===== src/rtl/chaser_ctrl.sv =====
// chaser_ctrl - upstream control stage for the PWM LED chaser.
//
// Three raw active-low pushbuttons are synchronized, debounced and turned
// into one-cycle press events that drive the chase direction, a 3-bit rate
// level and a RUN/PAUSE state. A prescaler plus tick counter produce
// `step`, a registered one-cycle pulse every TICK_DIV*2*(8-speed) cycles
// while running.
//
// Ports:
//   clk        system clock
//   rst        asynchronous active-high reset
//   key_dir    raw button, active-low: press toggles sentido
//   key_speed  raw button, active-low: press advances speed (7 wraps to 0)
//   key_pause  raw button, active-low: press toggles RUN/PAUSE
//   sentido    chase direction (1 = toward lower index)
//   speed      rate level 0..7
//   paused     1 while in PAUSE
//   step       one-cycle advance pulse to the chaser
module chaser_ctrl #(
    parameter int unsigned DB_CYCLES = 500000,
    parameter int unsigned TICK_DIV  = 2500000
) (
    input  logic       clk,
    input  logic       rst,
    input  logic       key_dir,
    input  logic       key_speed,
    input  logic       key_pause,
    output logic       sentido,
    output logic [2:0] speed,
    output logic       paused,
    output logic       step
);

    localparam int unsigned DBW = (DB_CYCLES > 1) ? $clog2(DB_CYCLES) : 1;
    localparam int unsigned PSW = (TICK_DIV > 1) ? $clog2(TICK_DIV) : 1;
    localparam logic [DBW-1:0] DB_LAST = DBW'(DB_CYCLES - 1);
    localparam logic [PSW-1:0] PS_LAST = PSW'(TICK_DIV - 1);

    localparam logic [0:0] ST_RUN   = 1'b0;
    localparam logic [0:0] ST_PAUSE = 1'b1;

    localparam int unsigned K_DIR   = 0;
    localparam int unsigned K_SPEED = 1;
    localparam int unsigned K_PAUSE = 2;

    // ------------------------------------------------------------------
    // Key conditioning: 2-flop synchronizer, debouncer, press detector
    // ------------------------------------------------------------------
    logic [2:0]          keys;
    logic [2:0]          sync1_q, sync2_q;
    logic [2:0]          db_q, db_d;
    logic [2:0][DBW-1:0] dbcnt_q, dbcnt_d;
    logic [2:0]          ev_q, ev_d;

    assign keys = {key_pause, key_speed, key_dir};

    always_comb begin
        db_d    = db_q;
        dbcnt_d = '0;
        for (int unsigned i = 0; i < 3; i++) begin
            if (sync2_q[i] != db_q[i]) begin
                if (dbcnt_q[i] == DB_LAST) begin
                    db_d[i] = sync2_q[i];
                end else begin
                    dbcnt_d[i] = dbcnt_q[i] + DBW'(1);
                end
            end
        end
        // Press = debounced level about to fall; registering it here puts
        // the event in the cycle right after the debounced level drops.
        ev_d = db_q & ~db_d;
    end

    always_ff @(posedge clk or posedge rst) begin
        if (rst) begin
            sync1_q <= '1;
            sync2_q <= '1;
            db_q    <= '1;
            dbcnt_q <= '0;
            ev_q    <= '0;
        end else begin
            sync1_q <= keys;
            sync2_q <= sync1_q;
            db_q    <= db_d;
            dbcnt_q <= dbcnt_d;
            ev_q    <= ev_d;
        end
    end

    // ------------------------------------------------------------------
    // Control state, rate generator and step pulse
    // ------------------------------------------------------------------
    logic           sentido_q, sentido_d;
    logic [2:0]     speed_q, speed_d;
    logic [0:0]     state_q, state_d;
    logic           step_q, step_d;
    logic [PSW-1:0] pre_q, pre_d;
    logic [3:0]     tick_q, tick_d;
    logic [3:0]     p_last;
    logic           run, pre_term, tick_term;

    // P-1 = 2*(8-speed)-1 = 15 - 2*speed, always fits the 4-bit counter.
    assign p_last    = 4'd15 - {speed_q, 1'b0};
    assign run       = (state_q == ST_RUN);
    assign pre_term  = (pre_q == PS_LAST);
    assign tick_term = (tick_q == p_last);

    always_comb begin
        sentido_d = sentido_q;
        speed_d   = speed_q;
        state_d   = state_q;
        pre_d     = pre_q;
        tick_d    = tick_q;
        step_d    = run & pre_term & tick_term;

        if (run) begin
            if (pre_term) begin
                pre_d  = '0;
                tick_d = tick_term ? 4'd0 : tick_q + 4'd1;
            end else begin
                pre_d = pre_q + PSW'(1);
            end
        end

        if (ev_q[K_DIR]) begin
            sentido_d = ~sentido_q;
        end

        // Speed change restarts the period; overrides the advance above
        // so a terminal-cycle step still fires but counting restarts at 0.
        if (ev_q[K_SPEED]) begin
            speed_d = speed_q + 3'd1;
            pre_d   = '0;
            tick_d  = '0;
        end

        if (ev_q[K_PAUSE]) begin
            state_d = run ? ST_PAUSE : ST_RUN;
        end
    end

    always_ff @(posedge clk or posedge rst) begin
        if (rst) begin
            sentido_q <= 1'b0;
            speed_q   <= 3'd3;
            state_q   <= ST_RUN;
            step_q    <= 1'b0;
            pre_q     <= '0;
            tick_q    <= '0;
        end else begin
            sentido_q <= sentido_d;
            speed_q   <= speed_d;
            state_q   <= state_d;
            step_q    <= step_d;
            pre_q     <= pre_d;
            tick_q    <= tick_d;
        end
    end

    assign sentido = sentido_q;
    assign speed   = speed_q;
    assign paused  = (state_q == ST_PAUSE);
    assign step    = step_q;

endmodule


===== config.mk =====
export PLATFORM = ihp-sg13g2
export DESIGN_NAME = chaser_ctrl
export DESIGN_NICKNAME = d
export VERILOG_FILES = /design/src/rtl/chaser_ctrl.sv
export SDC_FILE = /design/constraint.sdc
export NUM_CORES = 1
export LEC_CHECK = 0
export BUFFER_PORTS_ARGS = -buffer_cell sg13g2_buf_4
export CELL_PAD_IN_SITES_DETAIL_PLACEMENT = 1
export CELL_PAD_IN_SITES_GLOBAL_PLACEMENT = 2
export CORE_MARGIN = 20
export CORE_UTILIZATION = 40
export CTS_BUF_LIST = sg13g2_buf_8
export DETAILED_ROUTE_END_ITERATION = 10
export GPL_TIMING_DRIVEN = 1
export PLACE_DENSITY = 0.89
export SYNTH_ARGS = -nofsm -noshare
export SYNTH_HDL_FRONTEND = slang
export SYNTH_SLANG_ARGS = --single-unit
export TNS_END_PERCENT = 30

===== constraint.sdc =====
create_clock -name clk -period 2.3 [get_ports clk]
set_input_delay 0.46 -clock clk [delete_from_list [all_inputs] [get_ports clk]]
set_output_delay 0.46 -clock clk [all_outputs]
set_load 0.05 [all_outputs]

-- Word-level counts from Yosys, hierarchy flattened
Index checks and enable logic that the tools add are counted.
- flip-flop bits (word level): 101
- bits of input ports: 5
- output and inout bits: 6
- word-level logic and storage cells: 57
- add/subtract/negate cells: 7
- equality and inequality tests: 9
- mux-type cells: 20
- bitwise logic cells: 6
- reduce and logical (&&, ||, !) cells: 2
- operators with widths (operator ; count):
    two-way mux 19 bit ; 6
    two-way mux 22 bit ; 3
    adder 19 x 1 -> 19 bit (second input constant) ; 3
    == test 19 bit (second input constant) ; 3
    adder 22 x 1 -> 22 bit (second input constant) ; 1
    == test 22 bit (second input constant) ; 1
    two-way mux 4 bit ; 4
    two-way mux 1 bit ; 7
    adder 4 x 1 -> 4 bit (second input constant) ; 1
    == test 4 bit ; 1
    subtractor 4 bit (first input constant) ; 1
    adder 3 x 1 -> 3 bit (second input constant) ; 1
    bitwise AND 3 bit ; 1
    != test 1 bit ; 3
    inverter 3 bit ; 1
    bitwise AND 1 bit ; 2
    != test 2 bit (second input constant) ; 1
    inverter 1 bit ; 2
    AND reduction 2 bit ; 1
    nonzero test 2 bit ; 1

-- Depth between registers and ports, before layout
Gate-level depths: netlist of the first run.
- depth in word-level cells: 6
- mapped depth: 8
- gate-level depth less buffers: 5

-- Worst setup path after synthesis of the first run
OpenSTA, ideal clock, no wires.
- path type: flip-flop to flip-flop
- start point: register pre_q[2]
- end point: register tick_q[2]
- setup time: 124 ps
- data arrival time: 1079 ps
- data required time: 2176 ps
- slack: 1097 ps
- stages on the path, launching flop included: 7
- path buffers: 1
- cells stage by stage: dfrbpq_1 > nand3_1 > buf_4 > nor4_2 > nand4_1 > or4_1 > a21oi_1
- longest elaborated chain between the ends: 3
- RTL lines (what ; RTL line ; source):
    from (decl) ; 97 ; logic [PSW-1:0] pre_q, pre_d;
    from (signal assigned) ; 155 ; pre_q <= pre_d;
    == test 22 bit ; 105 ; assign pre_term = (pre_q == PS_LAST);
    nonzero test 2 bit (no source line) ; -- ;
    AND reduction 2 bit (no source line) ; -- ;
    to (signal assigned) ; 156 ; tick_q <= tick_d;
    to (decl) ; 98 ; logic [3:0] tick_q, tick_d;
Every way passes these cells.
A chain may end at the register's enable or synchronous reset.

-- Worst setup path after layout of the first run
Ends and elaborated chain as after synthesis.

==> results.ini, run 1 <==
[clocking]
clk_pin_slew_worst_paths_ns = 0.03
root_buffer = buf_8
clk_latency_ns = 0.23
cts_resized = 0
hold_buffers = 0
cts_tree = done
htreeDepth = 4
clockBufferDepth = 2
clock-sinks = 101
cts_made_buffers = 17
postCtsSetupBuffers = 0

[die]
die-area_um2 = 35900
dieWidth_um = 190
core_area_um2 = 21400
n_tap_cell = 0
io-pin-count = 11
start_util = 0.417
rows = 38
die_y_um = 190

[worst_setup_path]
cp_max_fo = 7
worstPathCellList = nand3_1 -> nor4_2 -> nand4_1 -> or4_1 -> a21oi_1
cp-start-kind = register
cp_slowest_stage_delay_ns = 0.29
crit_slowest_cell = nand3_1
endpoint_kind = register
crit_type = reg -> reg
critPathArrivalTime_ns = 1.64
worstPathRequired_ns = 2.40

[power_and_ir_drop]
p_per_area_nw_per_um2 = 361
p_leak_uw = 0.735
vdd_drop_max_uv = 2780

[timing]
maxSlewHeadroom = 0.840
drv_fanout = 1
hold_violations = 0
fin_crit_sh = 0.668
setup_viol = 0
slew_viol_final = 0
worst_pin_slew_ns = 0.401
worst_slack_ns = 0.764
fmax_ghz = 0.651
fin_crit_ns = 1.54
setup_tns_ns = 0
rsz0062_at_grt = no
fin_skew_ns = 0.00353
holdWs_ns = 0.195

[synth]
yosys.area.top_type = dfrbpq_1
yosysMostFrequentCell = dfrbpq_1
synth_area_leaders = dfrbpq_1 (55%), xor2_1 (7.5%), nor2_1 (6.7%), xnor2_1 (5.8%), nand3_1 (3.7%)
ys_ff_latch = 101
netlist_instances = 497
syn-num-nets = 502
synth_area_um2 = 8940
synth_top_area_frac = 0.553
synth_warnings = 1
synth.distinct_cells = 29
postSynthAreaPerCell_um2 = 18.0
ys.flop_type = dfrbpq_1
ys_top_cells_by_count = dfrbpq_1 (101), nor2_1 (82), xor2_1 (46), nand3_1 (36), xnor2_1 (36)
synth_seq_area_share = 0.553

[global_route]
grtUsageTotal = 0.0515
antenna_found_initial = 0
grt_max_degree = 17
grt_pass1_vias = 3741
grt_remaining_overflow = 0
grt_pass1_wl_mm = 22.2

[layout]
diodes = 0
finish.instance_area_um2 = 9530
area_growth_pct = 6.53
nNetsFinal = 533
layout-drive-gt1-share = 0.0652

[routing]
wl_per_cell_um = 24.0
via_count = 3370
detail-route-antenna-nets = 0
dr.pass1.iters = 4
wl_mm = 12.9
metal2_length_mm = 7.22
drc_errors = 0
first_iter_violations = 147
wl_metal3_mm = 5.61
viasPerCell = 6.28
wl_metal4_um = 59

[placement]
io_buffers = 10
dpl.hpwl_mm = 9.50
dp_slack_ns = 0.807
placed_cell_area_um2 = 9060
place.gp.congestion = 0.468

[worst_hold_path]
hp-class = reg -> reg

[run]
maxCapViolCount = 0

[status]
violations = max-fanout violations
status = finished, violations left

-- state kept, by name, indices dropped and copies added, names as in the netlist --
register  cells
paused        1
dbcnt_q      57
speed         3
db_q          3
tick_q        4
step          1
pre_q        22
sentido       1
ev_q          3
sync1_q       3
sync2_q       3
-- report_power, final --
part | internal, uW | switching [uW]
combinational | 17.3 | 38.1
clock | 553 | 436
sequential | 2380 | 11.3
total | 2950 | 486
-- placed cells by master (no fill, tap or decap) --
cell type / count
nand2b_1: 10
or2_1: 4
nor3_1: 17
xor2_1: 46
and3_1: 4
nor2b_1: 4
nor3_2: 1
or3_1: 1
nor4_1: 13
inv_1: 32
nor4_2: 4
nand2_1: 28
nand2_2: 2
xnor2_1: 36
a221oi_1: 1
a21oi_1: 9
nand3b_1: 2
buf_8: 17
or4_1: 2
nand3_1: 36
o21ai_1: 6
and4_1: 10
inv_2: 1
buf_1: 25
mux2_1: 2
nand4_1: 21
nor2_1: 82
dfrbpq_1: 101
and2_1: 10
buf_4: 10
-- worst max-delay path: cells and delay by family, from the launching register on --
family          cells  cell delay [ns]
simple gates        4             1.12
flops               1             0.21
compound gates      1             0.08
-- per-layer routing --
layer	GRT usage	vias up	share of wire
Metal1	-	1815	-
Metal2	0.128	1536	0.56
Metal3	0.0826	19	0.44
Metal4	0.000744	0	0.0046
Metal5	0	-	0
-- area by class of cell --
class,instances,area [um^2]
fill,1429,11900
sequential,101,4950
multi-input combinational,351,3670
clock buffer,17,401
timing repair buffer,35,327
inverter,22,122
clock inverter,11,59.9
-- path summary, 6_finish.rpt --
check	slack (ns)	depth (start not counted)	startpoint	endpoint
max in group asynchronous	1.19	5	rst	db_q[0]
hold reg to reg	0.19	0	sync1_q[2]	sync2_q[2]
setup / recovery	0.76	5	pre_q[2]	tick_q[2]
setup reg to reg	0.76	5	pre_q[2]	tick_q[2]
hold / removal	0.19	0	sync1_q[2]	sync2_q[2]
min in group asynchronous	0.63	3	rst	dbcnt_q[22]
-- stage by stage --
step | total power [uW] | utilization | instances
detailed placement | 2470 | 0.423 | 509
floorplan | 2460 | - | 497
finish | 3440 | 0.444 | 537
global route | 3530 | 0.444 | 537
CTS | 3470 | 0.444 | 537
global placement | 2470 | 0.423 | 509
-- logic make-up (layout without fill, tap and decap cells) --
family	after synthesis	after routing	synth area share
xor+xnor	82	82	0.133
compound gates	16	16	0.0168
flops	101	101	0.553
mux	2	2	0.00406
buf+inv	45	85	0.0363
simple gates	251	251	0.256
No activity file was read; power rests on OpenSTA's default activity.
==> run 2: changes to the inputs <==
Settings changed: ABC_AREA set to 1, CORE_UTILIZATION 40 to 42, PLACE_DENSITY 0.89 to 0.92.
Clock period 2.3 ns to 1.5 ns, I/O delays scaled along.
==> run 2 against run 1 <==
Against the previous run: the run ends with max-fanout violations, negative setup slack unresolved; non-clock buffer count increased by 47; setup slack got worse by 0.77 ns; routed wire length grew 8.4%; clock power grew 54%; die area is 8.6% lower; largest cell class unchanged; largest power group unchanged.
==> results.ini, run 2 <==
[timing]
setup_tns_ns = -0.0110  ; -0.0110 ns
hold_violations = 0  ; unchanged
setup_viol = 1  ; +1
worst_pin_slew_ns = 0.331  ; -0.0701 ns
fin_crit_ns = 1.51  ; -0.0251 ns
slew_viol_final = 0  ; unchanged
fin_crit_sh = 1.01  ; +0.339
drv_fanout = 1  ; unchanged
fin_skew_ns = 0.00332  ; -0.000204 ns
worst_slack_ns = -0.0110  ; -0.775 ns
maxSlewHeadroom = 0.868  ; +0.0280
fmax_ghz = 0.662  ; +1.7%
rsz0062_at_grt = yes

[layout]
finish.instance_area_um2 = 9580  ; +0.61%
nNetsFinal = 618  ; +16%
area_growth_pct = 14.5
layoutNonFillerInstCount = 622  ; +16%
layout-drive-gt1-share = 0.125  ; +0.0602
fillers = 1323  ; -7.4%
layout_commonest_cell = dfrbpq_1
largest_reg_flops = 57  ; unchanged
multi_input_area_um2 = 3010  ; -18%
layout_common_cells = dfrbpq_1 (96), inv_1 (94), nor2_1 (90)
ff_latch_area_um2 = 4960  ; +0.18%
largest_register = dbcnt_q
top_regs = dbcnt_q x57, pre_q x22, tick_q x4
diodes = 0  ; unchanged

[worst_setup_path]
critPathArrivalTime_ns = 1.62  ; -0.02 ns
cp-start-kind = register
crit_start = dbcnt_q[0]
cp_max_fo = 3  ; -4
worstPathRequired_ns = 1.61  ; -0.79 ns
crit_type = reg -> reg
endpoint = dbcnt_q[18]
rrSetupSlack_ns = -0.01  ; -0.77 ns
endpoint_kind = register
r2r_start = dbcnt_q[0]
worstRegToRegCells = 10  ; +5
reg2reg_to = dbcnt_q[18]

[die]
io-pin-count = 11  ; unchanged
n_tap_cell = 0  ; unchanged
dieWidth_um = 181  ; -4.4%
rows = 36  ; -5.3%
start_util = 0.438  ; +0.0205
die_y_um = 181  ; -4.4%
die-area_um2 = 32800  ; -8.6%
core_area_um2 = 19100  ; -11%

[global_route]
grt_max_degree = 17  ; unchanged
grtUsageTotal = 0.0577  ; +0.00617
grt_remaining_overflow = 0  ; unchanged
grt_pass1_wl_mm = 22.5  ; +1.3%
antenna_found_initial = 0  ; unchanged
grt_pass1_vias = 3744  ; +0.080%

[clocking]
hold_buffers = 0  ; unchanged
htreeDepth = 4  ; unchanged
cts_tree = done
clockBufferDepth = 2  ; unchanged
cts_made_buffers = 17  ; unchanged
clk_pin_slew_worst_paths_ns = 0.03  ; about the same
root_buffer = buf_8
clock-sinks = 101  ; unchanged
clk_latency_ns = 0.23  ; about the same

[synth]
yosysMostFrequentCell = dfrbpq_1
ys_top_cells_by_count = dfrbpq_1 (101), nor2_1 (95), inv_1 (84), nor3_1 (62), nand2_1 (55)
synth_top_area_frac = 0.591  ; +0.0375
syn-num-nets = 525  ; +4.6%
postSynthAreaPerCell_um2 = 16.1  ; -10%
netlist_instances = 520  ; +4.6%
synth_warnings = 1  ; unchanged
synth.distinct_cells = 27  ; -6.9%
synth_area_leaders = dfrbpq_1 (59%), nor2_1 (8.2%), nor3_1 (6.7%), inv_1 (5.5%), nand2_1 (4.8%)
ys_ff_latch = 101  ; unchanged
yosys.area.top_type = dfrbpq_1
synth_seq_area_share = 0.591  ; +0.0375
synth_area_um2 = 8370  ; -6.4%
ys.flop_type = dfrbpq_1

[worst_hold_path]
hp-class = in -> reg
holdCritStartpoint = key_dir
hold_path_depth = 2  ; +2

[run]
maxCapViolCount = 0  ; unchanged

[placement]
placed_cell_area_um2 = 8830  ; -2.6%
dp_slack_ns = -0.0579  ; -0.865 ns
dp_cells = 572  ; +12%
dpl.hpwl_mm = 9.91  ; +4.4%
place.gp.congestion = 0.476  ; +1.7%
io_buffers = 10  ; unchanged

[status]
status = finished, violations left
violations = max-fanout violations, negative setup slack

[power_and_ir_drop]
p_sw_uw = 741  ; +53%
vdd_drop_max_uv = 8870  ; +220%
pwr-share-clk = 0.288  ; about the same
p_leak_uw = 0.575  ; -22%
combPwrFrac = 0.017  ; about the same
p_sw_frac = 0.141  ; -0.000482
p_per_area_nw_per_um2 = 550  ; +52%
pwr-share-seq = 0.695  ; about the same
p_int_uw = 4530  ; +53%

[routing]
first_iter_violations = 172  ; +17%
drc_errors = 0  ; unchanged
wl_per_cell_um = 22.5  ; -6.4%
dr.pass1.iters = 4  ; unchanged
viasPerCell = 5.94  ; -5.4%
wl_mm = 14.0  ; +8.4%
detail-route-antenna-nets = 0  ; unchanged
via_count = 3694  ; +9.6%

## run 2: cell types whose count changed after synthesis, moves of 7 or more
cell	before	now
a21oi_1	9	17
and4_1	10	1
buf_2	9	0
inv_1	22	84
nand2_1	28	55
nand3_1	36	10
nand4_1	21	14
nor2_1	82	95
nor3_1	17	62
o21ai_1	6	14
xnor2_1	36	6
xor2_1	46	5
## run 2: power groups by stage
stage | registers (uW) | clock network [uW] | logic, uW
floorplan | 3700 | 0 | 50.8
global placement | 3690 | 0 | 84.9
detailed placement | 3690 | 0 | 87.9
CTS | 3660 | 1560 | 89.2
global route | 3660 | 1660 | 101
finish | 3660 | 1520 | 90.5
## run 2: worst min path at each step
| stage | endpoint |
|---|---|
| 2_1_floorplan | sync2_q[0] |
| 3_3_place_gp | sync2_q[1] |
| 3_5_place_dp | sync2_q[2] |
| 4_1_cts | sync1_q[1] |
| 5_1_grt | sync1_q[2] |
| 6_report | sync1_q[0] |
## run 2: repair_timing
item | CTS | global route
pin swaps | 3 | 16
gates resized for setup | 6 | 24
setup buffers | 7 | 15
endpoints found under the setup margin | 11 | 29
## run 2: stage by stage
stage / hold slack, ns / power, uW / util
6_report: 0.185 / 5270 / 0.501
5_1_grt: 0.164 / 5420 / 0.501
4_1_cts: 0.171 / 5310 / 0.490
3_5_place_dp: 0.187 / 3780 / 0.461
3_3_place_gp: 0.190 / 3780 / 0.461
2_1_floorplan: 0.184 / 3750 / -
## run 2: metal layers
metal   vias to the layer above  global-route usage  wire [um]
Metal1                     1961                   -          -
Metal2                     1680               0.158       8290
Metal3                       53              0.0816       5430
Metal4                        0                   0        254
Metal5                        -                   0          0
## run 2: cell families (layout without fill, tap and decap cells)
kind of cell           Yosys count  in the layout  share of synthesized area
flip-flops                     101            101                      0.591
AO/OA/AOI/OAI                   34             34                     0.0383
XOR/XNOR                        11             11                     0.0191
AND/OR/NAND/NOR                282            282                      0.290
buffers and inverters           92            194                     0.0615
## run 2: layout make-up
cell class              instances  area share
flip-flops and latches        101       0.517
multi-input cells             327       0.314
clock inverters                11     0.00625
repair buffers                 82      0.0727
inverters                      84      0.0479
clock buffers                  17      0.0418
## run 2: worst max-delay path, cell delays in order (launching register included)
cell and delay (ns):
dfrbpq_2 0.19, nand3_1 0.12, nor3_2 0.12, nand4_1 0.16, nor3_2 0.13, nand4_1 0.15
nor3_2 0.14, buf_2 0.13, nand4_1 0.16, nand2_2 0.06, nor2_2 0.03
==> run 3: changes to the inputs <==
Settings changed: REMOVE_ABC_BUFFERS set to 1.
==> run 3 against run 2 <==
Against the previous run: flip-flop and latch count stayed put; clock power hardly changed; sequential power hardly changed; largest power group unchanged; register-to-register slack hardly changed; core utilization is 0.19 points lower; first-iteration DRC count is 27% lower; via count is 2.5% lower; clock skew is 0.0012 ns higher; setup slack worse by 0.012 ns; count of clock-buffer cells in the layout stayed put; the flow still finishes with violations (max-fanout violations, negative setup slack); sequential share of layout area is 0.20 points higher; critical path depth is 1 lower.
==> results.ini, run 3 (synthesis gave the netlist of run 2 again) <==
[timing]
hold_violations = 0  ; unchanged
slew_viol_final = 0  ; unchanged
fmax_ghz = 0.656  ; -0.81%
worst_slack_ns = -0.0232  ; -0.0123 ns
fin_crit_sh = 1.02  ; +0.00818
worst_pin_slew_ns = 0.312  ; -0.0187 ns
setup_viol = 3  ; +2
drv_fanout = 1  ; unchanged
rsz0062_at_grt = yes
maxSlewHeadroom = 0.876  ; +0.00746
fin_crit_ns = 1.52  ; +0.0123 ns
holdWs_ns = 0.186  ; +0.000511 ns
fin_skew_ns = 0.00457  ; +0.00124 ns

[worst_setup_path]
rrSetupSlack_ns = -0.02  ; about the same
crit_slowest_cell = nor3_2
reg2reg_to = dbcnt_q[34]
path_common_cell = nor3_2
worstPathCellList = nand3_1 -> nor3_2 -> nand4_1 -> nor3_2 -> nand4_1 -> nor3_2 -> and2_1 -> buf_1 -> nor3_1
worstPathRequired_ns = 1.61  ; about the same
cp-start-kind = register
endpoint_kind = register
crit_type = reg -> reg
critPathArrivalTime_ns = 1.63  ; about the same
worstRegToRegCells = 9  ; -1
crit_family = simple AND/OR/NAND/NOR gates
path_buf_inv = 1  ; unchanged
r2r_start = dbcnt_q[21]
cp_slowest_stage_delay_ns = 0.24  ; +0.05 ns
cp_max_fo = 7  ; +4

[routing]
wl_mm = 12.9  ; -7.9%
metal2_length_mm = 7.35  ; -11%
wl_per_cell_um = 21.0  ; -6.7%
first_iter_violations = 126  ; -27%
wl_metal4_um = 170  ; -33%
via_count = 3603  ; -2.5%
viasPerCell = 5.87  ; -1.2%
drc_errors = 0  ; unchanged
wl_metal3_mm = 5.36  ; -1.4%
detail-route-antenna-nets = 0  ; unchanged
dr.pass1.iters = 4  ; unchanged

[die]
io-pin-count = 11  ; unchanged
core_area_um2 = 19100  ; unchanged
die_y_um = 181  ; unchanged
n_tap_cell = 0  ; unchanged
rows = 36  ; unchanged
start_util = 0.438  ; unchanged
dieWidth_um = 181  ; unchanged
die-area_um2 = 32800  ; unchanged

[global_route]
grt_pass1_wl_mm = 21.5  ; -4.2%
grtUsageTotal = 0.0544  ; -0.00329
grt_max_degree = 17  ; unchanged
grt_remaining_overflow = 0  ; unchanged
grt_pass1_vias = 3824  ; +2.1%
antenna_found_initial = 0  ; unchanged

[placement]
place.gp.congestion = 0.493  ; +3.5%
dpl.hpwl_mm = 9.51  ; -4.1%
dp_slack_ns = -0.103  ; -0.0448 ns
io_buffers = 10  ; unchanged
dp_cells = 571  ; -0.17%

[layout]
largest_register = dbcnt_q
largest_reg_flops = 57  ; unchanged
area_growth_pct = 14.0
diodes = 0  ; unchanged
layoutNonFillerInstCount = 614  ; -1.3%
layout_commonest_cell = dfrbpq_1
top_regs = dbcnt_q x57, pre_q x22, tick_q x4
fillers = 1297  ; -2.0%
nNetsFinal = 610  ; -1.3%
layout_common_cells = dfrbpq_1 (96), inv_1 (95), nor2_1 (88)
layout-drive-gt1-share = 0.122  ; -0.00325

[clocking]
clk_pin_slew_worst_paths_ns = 0.03  ; about the same
clock-sinks = 101  ; unchanged
root_buffer = buf_8
htreeDepth = 4  ; unchanged
hold_buffers = 0  ; unchanged
cts_made_buffers = 17  ; unchanged
clk_latency_ns = 0.23  ; about the same
clockBufferDepth = 2  ; unchanged
cts_tree = done

[power_and_ir_drop]
vdd_drop_max_uv = 5360  ; -40%
p_leak_uw = 0.580  ; +0.88%
p_per_area_nw_per_um2 = 551  ; +0.17%

[run]
maxCapViolCount = 0  ; unchanged

[status]
status = finished, violations left
violations = max-fanout violations, negative setup slack

[worst_hold_path]
hp-class = in -> reg
hold_end = sync1_q[0]
holdCritStartpoint = key_dir
hold_path_depth = 2  ; unchanged

[run 3: cell types whose count changed in the layout (fill, tap and decap cells not counted), moves of 2 or more]
cell	delta
nor3_2	-2
a21oi_2	+2
nor3_1	+2
buf_8	+2
nor2_1	-2
buf_1	-5
a21oi_1	-2
nor2_2	+2
buf_2	-5
[run 3: layer usage]
metal   vias up  global-route usage  share of wire
Metal1     1939                   -              -
Metal2     1624               0.138           0.57
Metal3       38              0.0849           0.42
Metal4        2            0.000954          0.013
Metal5        -                   0        0.00023
[run 3: cell type report]
class | count | area, um^2 | area share
sequential | 101 | 4960 | 0.519
multi-input combinational | 327 | 3010 | 0.315
timing repair buffer | 74 | 662 | 0.0694
inverter | 84 | 457 | 0.0479
clock buffer | 17 | 401 | 0.0420
clock inverter | 11 | 59.9 | 0.00627
[run 3: metrics by stage]
stage                     total power [uW]  area (um^2)  utilization  setup TNS [ns]
after floorplan                       3750         8320            -          -75.41
after global placement                3780         8850        0.463               0
after detailed placement              3790         8850        0.463          -0.160
after CTS                             5300         9360        0.489        -0.00852
after global routing                  5410         9550        0.499           -1.35
final                                 5260         9550        0.499         -0.0436
[run 3: worst max path at each step]
stage | end | cells past startpoint | slack [ns] | start
finish | dbcnt_q[34] | 9 | -0.02 | dbcnt_q[21]
global route | dbcnt_q[36] | 8 | -0.14 | dbcnt_q[21]
CTS | dbcnt_q[35] | 9 | -0.005 | dbcnt_q[20]
detailed placement | pre_q[20] | 13 | -0.10 | pre_q[1]
global placement | pre_q[20] | 13 | 0.02 | pre_q[1]
floorplan | db_q[0] | 1 | -0.75 | rst
[run 3: what timing repair did]
action                                  CTS  global route
gates cloned                              0             0
pin swaps                                 1            17
endpoints found under the setup margin    8            31
resized for setup                         4            24
setup buffers                             1            14
[run 3: power breakdown]
group          switching [uW]  internal, uW
clock network             655           848
registers                8.16          3650
logic                    63.4          30.4
